--- config.mk ---
export PLATFORM = ihp-sg13g2
export DESIGN_NAME = xy2_100_rx_flat
export DESIGN_NICKNAME = d
export VERILOG_FILES = /design/src/rtl/xy2_100_rx_pkg.sv /design/src/rtl/xy2_100_rx_if.sv /design/src/rtl/xy2_100_rx_sync_edge.sv /design/src/rtl/xy2_100_rx.sv /design/src/flat_wrapper.sv
export SDC_FILE = /design/constraint.sdc
export NUM_CORES = 1
export LEC_CHECK = 0
export BUFFER_PORTS_ARGS = -buffer_cell sg13g2_buf_2
export CAP_MARGIN = 10
export CORE_MARGIN = 30
export CORE_UTILIZATION = 52
export DETAILED_ROUTE_END_ITERATION = 7
export HOLD_SLACK_MARGIN = 0.05
export PLACE_DENSITY = 0.77
export SLEW_MARGIN = 20
export SYNTH_ARGS = -nofsm -noshare
export SYNTH_HDL_FRONTEND = slang
export SYNTH_SLANG_ARGS = --single-unit
--- constraint.sdc ---
create_clock -name sys_clk -period 1.4 [get_ports sys_clk]
set_input_delay 0.21 -clock sys_clk [delete_from_list [all_inputs] [get_ports sys_clk]]
set_output_delay 0.21 -clock sys_clk [all_outputs]
set_load 0.05 [all_outputs]
--- src/rtl/xy2_100_rx_pkg.sv ---
// xy2_pkg: shared XY2-100 frame constants and the receiver state type
package xy2_pkg;
  localparam int XY2_FRAME_BITS = 20;
  localparam logic [2:0] XY2_HDR_16 = 3'b001;
  localparam logic [15:0] XY2_POS_MID = 16'h8000;
  typedef enum logic {HUNT, RECV} state_t;
endpackage

--- src/rtl/xy2_100_rx_if.sv ---
// xy2_100_rx_if: XY2-100 serial link in (xy2_clk/sync/x/y) and position/status out (x_pos, y_pos, pos_valid, frame_err, link_ok, err_cnt)
interface xy2_100_rx_if;
  logic xy2_clk, xy2_sync, xy2_x, xy2_y;
  logic [15:0] x_pos, y_pos;
  logic pos_valid, frame_err, link_ok;
  logic [7:0] err_cnt;
  modport master(output xy2_clk, xy2_sync, xy2_x, xy2_y,
                 input x_pos, y_pos, pos_valid, frame_err, link_ok, err_cnt);
  modport slave(input xy2_clk, xy2_sync, xy2_x, xy2_y,
                output x_pos, y_pos, pos_valid, frame_err, link_ok, err_cnt);
endinterface

--- src/rtl/xy2_100_rx_sync_edge.sv ---
// xy2_sync_edge: 2-flop synchroniser of din (clk, rst_n) with registered rise/fall pulses
module xy2_sync_edge (
  input  logic clk,
  input  logic rst_n,
  input  logic din,
  output logic rise,
  output logic fall
);
  logic s1, s2, d;
  always_ff @(posedge clk or negedge rst_n)
    if (!rst_n) {s1, s2, d, rise, fall} <= '0;
    else begin
      s1 <= din;
      s2 <= s1;
      d <= s2;
      rise <= s2 & ~d;
      fall <= d & ~s2;
    end
endmodule

--- src/rtl/xy2_100_rx.sv ---
// xy2_100_rx: XY2-100 receiver (sys_clk, rst_n, bus slave) delivering checked X/Y positions with link-loss watchdog
module xy2_100_rx
  import xy2_pkg::*;
#(
  parameter int TIMEOUT_CYC = 500,
  parameter logic [15:0] POS_RESET = XY2_POS_MID
) (
  input logic sys_clk,
  input logic rst_n,
  xy2_100_rx_if.slave bus
);
  localparam int TW = $clog2(TIMEOUT_CYC + 1);
  localparam logic [4:0] LAST = 5'(XY2_FRAME_BITS - 1);
  state_t state, state_n;
  logic clk_rise, clk_fall, edge_seen, timeout, accept, reject, ovf, ovf_n;
  logic [2:0] ds1, ds2;
  logic [4:0] bit_cnt, bit_cnt_n;
  logic [18:0] sr_x, sr_y, sr_x_n, sr_y_n;
  logic [19:0] fx, fy;
  logic [TW-1:0] tcnt;
  xy2_sync_edge u_clk (.clk(sys_clk), .rst_n, .din(bus.xy2_clk), .rise(clk_rise), .fall(clk_fall));
  assign edge_seen = clk_rise | clk_fall;
  // tcnt rests saturated after reset so the watchdog only arms once the link has been seen
  assign timeout = !edge_seen && tcnt == TW'(TIMEOUT_CYC - 1);
  // ds2 = {sync, x, y}; the bit on the line now is the parity bit when sync is low
  assign fx = {sr_x, ds2[1]};
  assign fy = {sr_y, ds2[0]};
  always_comb begin
    state_n = state;
    bit_cnt_n = bit_cnt;
    ovf_n = ovf;
    sr_x_n = sr_x;
    sr_y_n = sr_y;
    accept = 1'b0;
    reject = 1'b0;
    if (timeout) state_n = HUNT;
    else if (clk_fall) begin
      if (state == HUNT) begin
        if (!ds2[2]) begin
          state_n = RECV;
          bit_cnt_n = '0;
          ovf_n = 1'b0;
        end
      end else if (ds2[2]) begin
        sr_x_n = {sr_x[17:0], ds2[1]};
        sr_y_n = {sr_y[17:0], ds2[0]};
        bit_cnt_n = bit_cnt == LAST ? bit_cnt : bit_cnt + 5'd1;
        ovf_n = ovf | (bit_cnt == LAST);
      end else begin
        accept = bit_cnt == LAST && !ovf && fx[19:17] == XY2_HDR_16 && fy[19:17] == XY2_HDR_16
                 && !(^fx) && !(^fy);
        reject = !accept;
        bit_cnt_n = '0;
        ovf_n = 1'b0;
      end
    end
  end
  always_ff @(posedge sys_clk or negedge rst_n)
    if (!rst_n) begin
      state <= HUNT;
      bit_cnt <= '0;
      ovf <= 1'b0;
      sr_x <= '0;
      sr_y <= '0;
      ds1 <= '0;
      ds2 <= '0;
      tcnt <= TW'(TIMEOUT_CYC);
      bus.link_ok <= 1'b0;
      bus.x_pos <= POS_RESET;
      bus.y_pos <= POS_RESET;
      bus.pos_valid <= 1'b0;
      bus.frame_err <= 1'b0;
      bus.err_cnt <= '0;
    end else begin
      ds1 <= {bus.xy2_sync, bus.xy2_x, bus.xy2_y};
      ds2 <= ds1;
      state <= state_n;
      bit_cnt <= bit_cnt_n;
      ovf <= ovf_n;
      sr_x <= sr_x_n;
      sr_y <= sr_y_n;
      tcnt <= edge_seen ? '0 : tcnt == TW'(TIMEOUT_CYC) ? tcnt : tcnt + TW'(1);
      bus.link_ok <= edge_seen | (bus.link_ok & !timeout);
      bus.pos_valid <= accept | timeout;
      bus.frame_err <= reject;
      if (timeout) begin
        bus.x_pos <= POS_RESET;
        bus.y_pos <= POS_RESET;
      end else if (accept) begin
        bus.x_pos <= fx[16:1];
        bus.y_pos <= fy[16:1];
      end
      if (reject && bus.err_cnt != 8'hFF) bus.err_cnt <= bus.err_cnt + 8'd1;
    end
endmodule
--- src/flat_wrapper.sv ---
// flat-port wrapper written by rule: the top's interface ports become plain ports
module xy2_100_rx_flat import xy2_pkg::*;
#(
  parameter int TIMEOUT_CYC = 500,
  parameter logic [15:0] POS_RESET = XY2_POS_MID
)
  (sys_clk, rst_n, bus_xy2_clk, bus_xy2_sync, bus_xy2_x, bus_xy2_y, bus_x_pos, bus_y_pos, bus_pos_valid, bus_frame_err, bus_link_ok, bus_err_cnt);
  xy2_100_rx_if bus_i ();
  input logic sys_clk;
  input logic rst_n;
  input wire logic [$bits(bus_i.xy2_clk)-1:0] bus_xy2_clk;
  input wire logic [$bits(bus_i.xy2_sync)-1:0] bus_xy2_sync;
  input wire logic [$bits(bus_i.xy2_x)-1:0] bus_xy2_x;
  input wire logic [$bits(bus_i.xy2_y)-1:0] bus_xy2_y;
  output wire logic [$bits(bus_i.x_pos)-1:0] bus_x_pos;
  output wire logic [$bits(bus_i.y_pos)-1:0] bus_y_pos;
  output wire logic [$bits(bus_i.pos_valid)-1:0] bus_pos_valid;
  output wire logic [$bits(bus_i.frame_err)-1:0] bus_frame_err;
  output wire logic [$bits(bus_i.link_ok)-1:0] bus_link_ok;
  output wire logic [$bits(bus_i.err_cnt)-1:0] bus_err_cnt;
  assign bus_i.xy2_clk = bus_xy2_clk;
  assign bus_i.xy2_sync = bus_xy2_sync;
  assign bus_i.xy2_x = bus_xy2_x;
  assign bus_i.xy2_y = bus_xy2_y;
  assign bus_x_pos = bus_i.x_pos;
  assign bus_y_pos = bus_i.y_pos;
  assign bus_pos_valid = bus_i.pos_valid;
  assign bus_frame_err = bus_i.frame_err;
  assign bus_link_ok = bus_i.link_ok;
  assign bus_err_cnt = bus_i.err_cnt;
  xy2_100_rx #(.TIMEOUT_CYC(TIMEOUT_CYC), .POS_RESET(POS_RESET)) u_core (.sys_clk(sys_clk), .rst_n(rst_n), .bus(bus_i));
endmodule
Word-level counts from Yosys, hierarchy flattened. Cells that the tools add are included.

Input bits: 6. Flip-flop bits (word level): 108.

$add $sub $neg: 3. Bitwise operators: 10. Mux-type cells: 25. Reduce and logical (&&, ||, !) cells: 20. Equal/unequal tests: 9.

Operator list (number): 2-to-1 mux 16 bit (4); parity 20 bit (2); 2-to-1 mux 5 bit (4); equality test 9 bit (second input constant) (2); 2-to-1 mux 9 bit (2); 2-to-1 mux 1 bit (15); adder 9 x 1 -> 9 bit (second input constant) (1); adder 8 x 1 -> 8 bit (second input constant) (1); inequality test 8 bit (second input constant) (1); AND reduction 4 bit (2); logical AND 1 bit (7); equality test 3 x 1 -> 1 bit (second input constant) (2); zero test 1 bit (6); adder 5 x 1 -> 5 bit (second input constant) (1); equality test 5 bit (second input constant) (1); inequality test 2 x 1 -> 1 bit (second input constant) (2); OR 1 bit (4); nonzero test 2 bit (2); bitwise AND 1 bit (3); inverter 1 bit (3); AND reduction 3 bit (1); inequality test 2 bit (second input constant) (1).

Longest topological paths before layout. Gate-level depths: netlist of the first run.

Depth after elaboration: 12. Mapped depth: 10. Gate-level depth less buffers: 8.

Cells and area by module. A second synthesis of the first run with hierarchy kept.

Cells, all modules: 398. Area total of the unflattened synthesis: 8545.8 um2.

Modules (own cells, without submodules): xy2_100_rx (times used 1, sequential area each 5045.8 um2, cells each 391, area each 8282.7 um2); xy2_sync_edge (times used 1, sequential area each 244.9 um2, cells each 7, area each 263.1 um2).

Worst setup path after synthesis of the first run. Ideal clock, no wire load.

Path type: reg2reg. Start: register u_core.sr_y[4]. End: register, netlist name u_core.bus.x_pos[4]. Path buffers: 2. Library setup time: 0.128 ns. Arrival: 1.227 ns. Stages on the path, launching flop included: 11. Required time: 1.272 ns. Clock period less this slack: 1.355 ns. Setup slack: 0.045 ns. Cell sequence: dfrbpq_1 -> xnor2_1 -> xnor2_1 -> xnor2_1 -> xnor2_1 -> xnor2_1 -> nor4_2 -> buf_8 -> buf_8 -> nand2_1 -> o21ai_1.

Word-level cells in the longest chain between the ends: 8.

Ends and longest elaborated chain: start, declared (line xy2_100_rx.sv:18) `logic [18:0] sr_x, sr_y, sr_x_n, sr_y_n;`; start signal, assigned (line xy2_100_rx.sv:81) `sr_y <= sr_y_n;`; parity 20 bit (line xy2_100_rx.sv:51) `&& !(^fx) && !(^fy);`; zero test 1 bit (line xy2_100_rx.sv:51); logical AND 1 bit (line xy2_100_rx.sv:51); 2-to-1 mux 1 bit (line xy2_100_rx.sv:44) `end else if (ds2[2]) begin`; 2-to-1 mux 1 bit (line xy2_100_rx.sv:38) `if (state == HUNT) begin`; 2-to-1 mux 1 bit (line xy2_100_rx.sv:37) `else if (clk_fall) begin`; 2-to-1 mux 1 bit (line xy2_100_rx.sv:36) `if (timeout) state_n = HUNT;`; nonzero test 2 bit (no line).

Every way passes these cells. A chain may end at the register's enable or synchronous reset.

Final worst setup path of the first run.
Start: register u_core.sr_y[15]. End: register, netlist name u_core.bus.x_pos[5].

Word-level cells in the longest chain between the ends: 8.

Ends and longest elaborated chain (line): parity 20 bit (xy2_100_rx.sv:51); zero test 1 bit (xy2_100_rx.sv:51); logical AND 1 bit (xy2_100_rx.sv:51); 2-to-1 mux 1 bit (xy2_100_rx.sv:44); 2-to-1 mux 1 bit (xy2_100_rx.sv:38); 2-to-1 mux 1 bit (xy2_100_rx.sv:37); 2-to-1 mux 1 bit (xy2_100_rx.sv:36); nonzero test 2 bit (no line).

Every way passes these cells.

==> results of run 1 <==
stage by stage:
stage / worst slack, ps / area, µm² / hold slack, ps / power (W) / setup TNS, ps
after floorplan: 44.79 / 8575 / 183.6 / 0.005353 / 0
after CTS: -62.03 / 10330 / 116.4 / 0.007319 / -1136
after global placement: -111.6 / 9527 / 185.5 / 0.005688 / -2895
final: -73.11 / 10610 / 115.9 / 0.007307 / -886.8
after global routing: -169.5 / 10610 / 96.65 / 0.007554 / -5172
after detailed placement: -173.5 / 9527 / 185.5 / 0.005717 / -4548
layout make-up:
type	count	area (µm²)
fillers	723	5376
flip-flops and latches	108	5309
multi-input cells	267	3117
repair buffers	156	1687
clock buffers	17	391.9
inverters	13	83.46
clock inverters	4	21.77
cell families (layout without fill, tap and decap cells):
family | after synthesis | after routing | share of synthesized area, %
simple gates | 136 | 136 | 13.65
buf+inv | 29 | 190 | 3.512
mux | 39 | 39 | 8.252
xor+xnor | 47 | 47 | 7.956
compound gates | 45 | 45 | 4.930
flops | 108 | 108 | 61.70
state kept, by name, indices dropped and copies added, names as in the netlist, 5 cells and up:
register,flops
u_core.bit_cnt,5
u_core.bus.err_cnt,8
u_core.bus.x_pos,16
u_core.bus.y_pos,16
u_core.sr_x,19
u_core.sr_y,19
u_core.tcnt,9
routing by layer:
metal | vias up | global-route usage (%) | part of all wire [%]
Metal1 | 1759 | - | -
Metal4 | 2 | 0 | 1.8
Metal3 | 47 | 8.444 | 44
Metal2 | 1466 | 13.11 | 54
Metal5 | - | 0 | 0.065
power groups by stage:
stage	sequential, W	clock, W	combinational [W]
6_report	0.00460	0.00158	0.00113
5_1_grt	0.00462	0.00171	0.00123
4_1_cts	0.00458	0.00161	0.00113
3_5_place_dp	0.00463	0	0.00109
3_3_place_gp	0.00462	0	0.00107
2_1_floorplan	0.00473	0	0.000626
repair_timing:
item | CTS | global route
setup endpoints to repair | 40 | 45
pin swaps | 19 | 21
hold buffers | 4 | 0
resized for setup | 45 | 34
setup buffers | 6 | 6
endpoints found under the hold margin | 4 | 0
layout by cell type (no fill, tap or decap), types with 16 or more instances in the layout:
cell,Yosys,final
sg13g2_o21ai_1,37,37
sg13g2_mux2_1,39,39
sg13g2_inv_1,13,16
sg13g2_nand2_2,0,28
sg13g2_buf_1,9,76
sg13g2_xnor2_1,41,41
sg13g2_buf_8,7,24
sg13g2_dfrbpq_1,108,98
sg13g2_nand2_1,74,46
sg13g2_buf_2,0,59
worst paths after layout:
path | end | depth (start not counted) | slack [ps]
max reg2reg | u_core.bus.x_pos[5] | 11 | -70
max | u_core.bus.x_pos[5] | 11 | -70
min | u_core.ds2[1] | 1 | 120
min reg2reg | u_core.ds2[1] | 0 | 190
min in group sys_clk | u_core.ds2[1] | 0 | 190
max in group asynchronous | u_core.bus.x_pos[10] | 3 | 790
synthesized netlist by cell type:
master	instances
sg13g2_or4_1	1
sg13g2_inv_1	13
sg13g2_xor2_1	6
sg13g2_nand2_1	74
sg13g2_a21oi_1	4
sg13g2_nand4_1	3
sg13g2_nor4_2	3
sg13g2_nor2_1	14
sg13g2_or2_1	4
sg13g2_nand3_1	5
sg13g2_xnor2_1	41
sg13g2_nor3_1	9
sg13g2_a21o_1	4
sg13g2_nor3_2	2
sg13g2_buf_8	7
sg13g2_o21ai_1	37
sg13g2_nor4_1	4
sg13g2_mux2_1	39
sg13g2_nor2b_1	2
sg13g2_nand3b_1	7
sg13g2_buf_1	9
sg13g2_dfrbpq_1	108
sg13g2_nand2b_1	8
==> results.md, run 1 <==
- In this run, flip-flops and latches consume 63.0% of the power.
- At the end of routability-driven placement, the weighted congestion stood at 0.5136.
- The area inside the core boundary is between 0.015 and 0.02 mm².
- The cell that appears most often on the critical path is sg13g2_xnor2_1.
- For this run, the number of Yosys warnings is 1.
- The cell sitting at the root of the clock tree is a sg13g2_buf_4.
- The largest area contributor in the netlist is sg13g2_dfrbpq_1.
- The checks that failed: max-fanout violations, negative setup slack.
- Summed over all layers, the routed wires come to between 10 and 15 mm.
- The switching share of power is between 10% and 20%.
- Of the total power, combinational logic draws 15.5%.
- The data arrival time of the worst path is 1670 ps.
- The internal power is around 0.0059 W.
- The average routed wire per standard cell is 24.49 µm.
- The number of antenna violations at the first check in global routing is 0.
- The first TritonRoute pass finished after 4 iterations.
- The DRC violation count after routing is 0.
- The width of the die is 188.4 µm.
- The share of final-layout standard cells stronger than drive strength 1 is 25.13%.
- The slowest stage of the critical path is the sg13g2_dfrbpq_2 cell.
- Buffers inserted during clock tree synthesis total 17.
- The number of nets with antenna violations after routing is 0.
- Yosys attributes the largest share of cell area to sg13g2_dfrbpq_1, sg13g2_mux2_1, sg13g2_xnor2_1.
- The net total in the final layout is 569.
- The routed wire length on Metal4 is 254 µm.
- Setup repair after global routing could not meet its margin everywhere.
- The worst-skew pair later-pin latency is 340 ps.
- During placement, the flow inserted port buffers numbering 48.
- The max-slew violation count came to 0.
- Entering global routing, the biggest net connects 17 pins.
- For this design the ratio of total power to cell area is between 600 and 700 mW/mm².
- Of the synthesized area, sequential elements account for 61.70%.
- The final worst-path setup slack is -73.11 ps.
- The number of setup violations in the final report is 35.
- The average instance area after synthesis is 21.22 µm².
- Traced cell by cell, the critical path runs through xnor2_1 -> xnor2_1 -> xnor2_1 -> xnor2_1 -> xnor2_1 -> nor4_2 -> buf_2 -> buf_16 -> buf_16 -> nand2_2 -> o21ai_1.
- Synthesis inferred 108 register bits.
- The standby leakage power is around 420 nW.
- The switching power of the nets is 0.001411 W.
- The max-fanout violation count is 1.
- STA classifies the critical path endpoint as a flop.
- The area added between synthesis and finish is 23.74%.
- At the worst endpoint, the required time is around 1600 ps.
- For this run, the total global-route usage over all layers was measured as 5.264%.
- The placed wire-length estimate after detailed placement is about 10 mm.
- Of the total power, the clock network draws 21.6%.
- The final route contains roughly 3300 vias.
- TritonCTS built the clock tree.
- The count of unique library cells instantiated by Yosys is 23.
- The final hold violation count is 0.
- For this design the top-level I/O count stands at 49.
- The die area is between 0.03 and 0.04 mm².
- The flow inserted 0 tap cells.
- The net count after synthesis is 410.
- The synthesized cell area is between 0.008 and 0.009 mm².
- At the pin with the least slew margin, the transition time is 401.5 ps.
- The run finished, with violations left.
- The wire length the detailed router placed on Metal2 is 7.472 mm.
- The level count of the clock H-tree is 4.
- The top-area cell type share of the netlist area is 61.70%.
- For this configuration, the core starts out at a cell density of between 50% and 60%.
- The highest net fanout along the worst path is 8.
- The via count of the first global-routing pass is 3434.
- The number of antenna repair diodes is 0.
- The startpoint type of the worst setup path is a flop.
- Tracing the worst setup path back leads to its startpoint at u_core.sr_y[15].
- The gate family responsible for the most delay along the worst path is XOR/XNOR gates.
- The max-slew headroom at the worst pin is roughly 84%.
- Measured on the finished design, the core utilization comes to 66.37%.
- The number of buffers between clock root and the deepest sink is 2.
- The largest incremental delay on the critical path is 190 ps.
- The worst-case IR drop observed on VDD is between 8 and 9 mV.
- The row count is 33.
- The worst clock skew is 3.187 ps.
- The cell count after synthesis came out at 404.
- The number of cells in the finished layout apart from fillers is 565.
- The clock period minus final worst setup slack is 1473 ps.
- The path class of the tightest hold or removal check is input pin to asynchronous set/reset pin.
- The detail-routed via count per cell is 5.795.
- The first global-routing pass estimated 21.91 mm of wire.
- The worst setup path is of the flop to flop kind.
- The post-CTS clock slew at the launch and capture registers of the worst setup and hold paths is about 40 ps.
- In this run, placement finished with an instance count of 529.
- The floorplan step set the die height to 188.4 µm.
- Across the run, the number of max-cap violations was 0.
- For this block, the initial DRC count from the detailed router was 114.
- The number of buffer and inverter instances along the worst setup path is 3.
- The startpoint identified for the worst register-to-register timing path is u_core.sr_y[15].
- The clock net in this run drives a total of 108 sinks.
- After detailed routing, the Metal3 layer carries ~6.1 mm of wire.
- The achievable frequency is 0.6788 GHz.
- Summed over all layers, the global routing overflow is 0.
- The portion of the clock cycle consumed by the worst path in the final layout is 105.2%.
(Power assumes the default switching activity.)
==> run 2: changes to the inputs <==
--- a/config.mk
+++ b/config.mk
@@ -9,9 +9,11 @@
 export CAP_MARGIN = 10
 export CORE_MARGIN = 30
 export CORE_UTILIZATION = 52
+export CTS_BUF_LIST = sg13g2_buf_8 sg13g2_buf_16
 export DETAILED_ROUTE_END_ITERATION = 7
 export HOLD_SLACK_MARGIN = 0.05
 export PLACE_DENSITY = 0.77
+export SKIP_CTS_REPAIR_TIMING = 1
 export SLEW_MARGIN = 20
 export SYNTH_ARGS = -nofsm -noshare
 export SYNTH_HDL_FRONTEND = slang
==> run 2 against run 1 <==
The run still ends with max-fanout violations, negative setup slack unresolved. Routed wire length is 2.5% lower. Count of clock-buffer cells in the layout stayed put. First-iteration DRC count is 34% lower. Core utilization is 0.45 points lower. Power is 14% higher. Critical endpoint is now u_core.bus.y_pos[0]. Largest cell class unchanged.
==> results.md, run 2 (same netlist as run 1, synthesis figures left out) <==
- The run finished, with violations left.
- The total detailed-routing wirelength is 13.50 mm (-2.5%).
- The die area came to 0.03550 mm² (unchanged).
- The count of routing violations after the opening detailed-route iteration is 75 (-34%).
- The number of buffers inserted during clock tree synthesis is 17 (unchanged).
- The depth of the worst register-to-register path is 10 (-1).
- In the layout the commonest cells are sg13g2_dfrbpq_1, sg13g2_buf_1, sg13g2_nand2_1, sg13g2_buf_2, sg13g2_xnor2_1.
- The overflow left after global routing was 0 (unchanged).
- The area inside the core boundary is 0.01599 mm² (unchanged).
- The CTS tree is done.
- The data required time of the worst path is 1560 ps (-30 ps).
- The max-fanout violation count is 1 (unchanged).
- The via count of the first global-routing pass was 3321 (-3.3%).
- The cell with the largest stage delay on the worst path is sg13g2_nor4_2.
- The share of final-layout standard cells stronger than drive strength 1 is 19.68% (-5.5 points).
- The count of buffers inserted at the top-level ports came to 48 (unchanged).
- The finished layout cell area was 0.01054 mm² (-0.68%).
- Setup repair after global routing could not meet its margin everywhere.
- The critical path is of the flop to flop type.
- The overall power consumption was 0.008307 W (+14%).
- The boundary pin count is 49 (unchanged).
- The sequential fraction of design power was 55.4% (-7.6 points).
- The power density of the placed cells came to 788.3 mW/mm² (+14%).
- Grouping stages by cell kind, the critical path spends the most delay in XOR/XNOR gates.
- The DRC violation count after routing is 0 (unchanged).
- The max-slew violation count was 0 (unchanged).
- The largest vdd supply drop came to 7.751 mV (-11%).
- The portion of total power attributed to the clock network is 30.9% (+9.3 points).
- The pin count of the biggest net entering global routing is 17 (unchanged).
- The clock net sink count is 108 (unchanged).
- The min-delay analysis places its worst path in the category input pin to asynchronous set/reset pin.
- The max-capacitance violation count is 0 (unchanged).
- The placed wire-length estimate after detailed placement is 10.27 mm (unchanged).
- The commonest non-fill, non-tap cell in the layout is sg13g2_dfrbpq_1.
- The level count of the clock H-tree is 4 (unchanged).
- The number of setup violations in the final report was 40 (+14%).
- The startpoint type of the worst setup path is a flop.
- The portion of total power attributed to combinational logic came to 13.7% (-1.8 points).
- The number of buffers between clock root and the deepest sink is 2 (unchanged).
- The portion of the clock cycle consumed by the worst path in the final layout is 109.3% (+4.1 points).
- The count of inserted tapcells is 0 (unchanged).
- The first-pass GRT wire length is 21.21 mm (-3.2%).
- The width of the die is 188.4 µm (unchanged).
- Relative to the synthesized area, the layout overhead comes to 22.89%.
- The net total in the final layout is 563 (-1.1%).
- The worst clock skew is 12.35 ps (+9.163 ps).
- The post-CTS clock slew at the launch and capture registers of the worst setup and hold paths is 30 ps (about the same).
- The first-pass iteration count of the detailed router is 4 (unchanged).
- The total negative setup slack is -3429 ps (-2542 ps).
- The average routed wire per standard cell is 24.14 µm (-1.4%).
- The cell sitting at the root of the clock tree is a sg13g2_buf_8.
- The max-slew headroom at the worst pin was 84.84% (+0.85 points).
- The achievable frequency was 0.6534 GHz (-3.7%).
- The switching share of power is 18.46% (-0.85 points).
- The final reports fail on max-fanout violations, negative setup slack.
- The detailed-route via count is 3195 (-2.4%).
- The standard cell area after detailed placement came to 0.009527 mm² (unchanged).
- The chip height was 188.4 µm (unchanged).
- The data arrival time of the worst path came to 1690 ps (+20 ps).
- The standby leakage power came to 420.4 nW (+0.42%).
- The worst-skew pair later-pin latency came to 300 ps (-40 ps).
- The endpoint identified for the worst register-to-register timing path is u_core.bus.y_pos[0].
- The worst setup path is captured at a flop.
- The internal power is 0.006773 W (+15%).
- The starting utilization of the core area is 53.64% (unchanged).
- The weighted congestion reported at the end of routability-driven placement is 0.5136 (unchanged).
- The number of nets with antenna violations after routing is 0 (unchanged).
- The largest incremental delay on the critical path was 230 ps (+40 ps).
- The most numerous cell type found on the critical path is sg13g2_xnor2_1.
- The clock period minus final worst setup slack is 1530 ps (+57.32 ps).
- The switching power of the nets is 0.001534 W (+8.7%).
- The number of buffer and inverter instances along the worst setup path is 2 (-1).
- The minimum hold slack is 137.8 ps (+21.90 ps).
- The pre-CTS setup slack is -173.5 ps (unchanged).
- The number of antenna violations at the first check in global routing is 0 (unchanged).
- The final hold violation count came to 0 (unchanged).
- Traced cell by cell, the critical path runs through xnor2_1 -> xnor2_1 -> xnor2_1 -> xnor2_1 -> xnor2_1 -> nor4_2 -> buf_4 -> buf_4 -> nand2_1 -> o21ai_1.
- The final worst-path setup slack is -130.4 ps (-57.32 ps).
- The setup slack of the worst register-to-register path is -130 ps (-60 ps).
- The highest net fanout along the worst path is 8 (unchanged).
- The global routing usage summed across all routing layers was 5.169% (-0.095 points).
- The slew of the pin with the lowest slew margin was 380.2 ps (-21.30 ps).
- The number of antenna repair diodes is 0 (unchanged).
- The detail-routed via count per cell is 5.716 (-1.4%).
- The largest registers in the layout are u_core.sr_x (19), u_core.sr_y (19).
- The startpoint of the lowest-slack register-to-register path is u_core.sr_y[1].
- The row count is 33 (unchanged).
## run 2: cell count changes in the layout (fill, tap and decap cells not counted), sizes merged
cell	previous run	this run
buf	169	163
## run 2: how the worst max path moves through the flow
stage,depth (start not counted),start,to,slack [ps]
floorplan,10,u_core.sr_y[4],u_core.bus.x_pos[4],40
global route,10,u_core.sr_x[0],u_core.bus.y_pos[1],-260
detailed placement,10,u_core.sr_x[4],u_core.bus.x_pos[11],-170
global placement,10,u_core.sr_x[4],u_core.bus.y_pos[10],-110
finish,10,u_core.sr_y[1],u_core.bus.y_pos[0],-130
CTS,10,u_core.sr_x[4],u_core.bus.x_pos[11],-170
## run 2: layout make-up
| cell class | count | area (µm²) |
|---|---|---|
| fill | 736 | 5449 |
| sequential | 108 | 5300 |
| multi-input combinational | 267 | 3037 |
| timing repair buffer | 150 | 1354 |
| clock buffer | 17 | 749.3 |
| inverter | 13 | 76.20 |
| clock inverter | 4 | 21.77 |
## run 2: power by group through the flow
stage / combinational [W] / sequential [W] / clock [W]
after global placement: 0.00107 / 0.00462 / 0
after detailed placement: 0.00109 / 0.00463 / 0
after floorplan: 0.000626 / 0.00473 / 0
after global routing: 0.00125 / 0.00462 / 0.00272
after CTS: 0.00110 / 0.00459 / 0.00261
final: 0.00114 / 0.00460 / 0.00257
## run 2: per-layer routing
| metal | GRT usage, % | routed length (µm) | vias up |
|---|---|---|---|
| Metal5 | 0 | 0 | - |
| Metal4 | 0 | 183 | 0 |
| Metal2 | 12.87 | 7320 | 1413 |
| Metal3 | 8.300 | 5991 | 34 |
| Metal1 | - | - | 1748 |
## run 2: stage by stage
stage	util, %	cells
5_1_grt	65.92	559
2_1_floorplan	-	404
3_5_place_dp	59.60	529
4_1_cts	64.42	550
3_3_place_gp	59.60	529
6_report	65.92	559
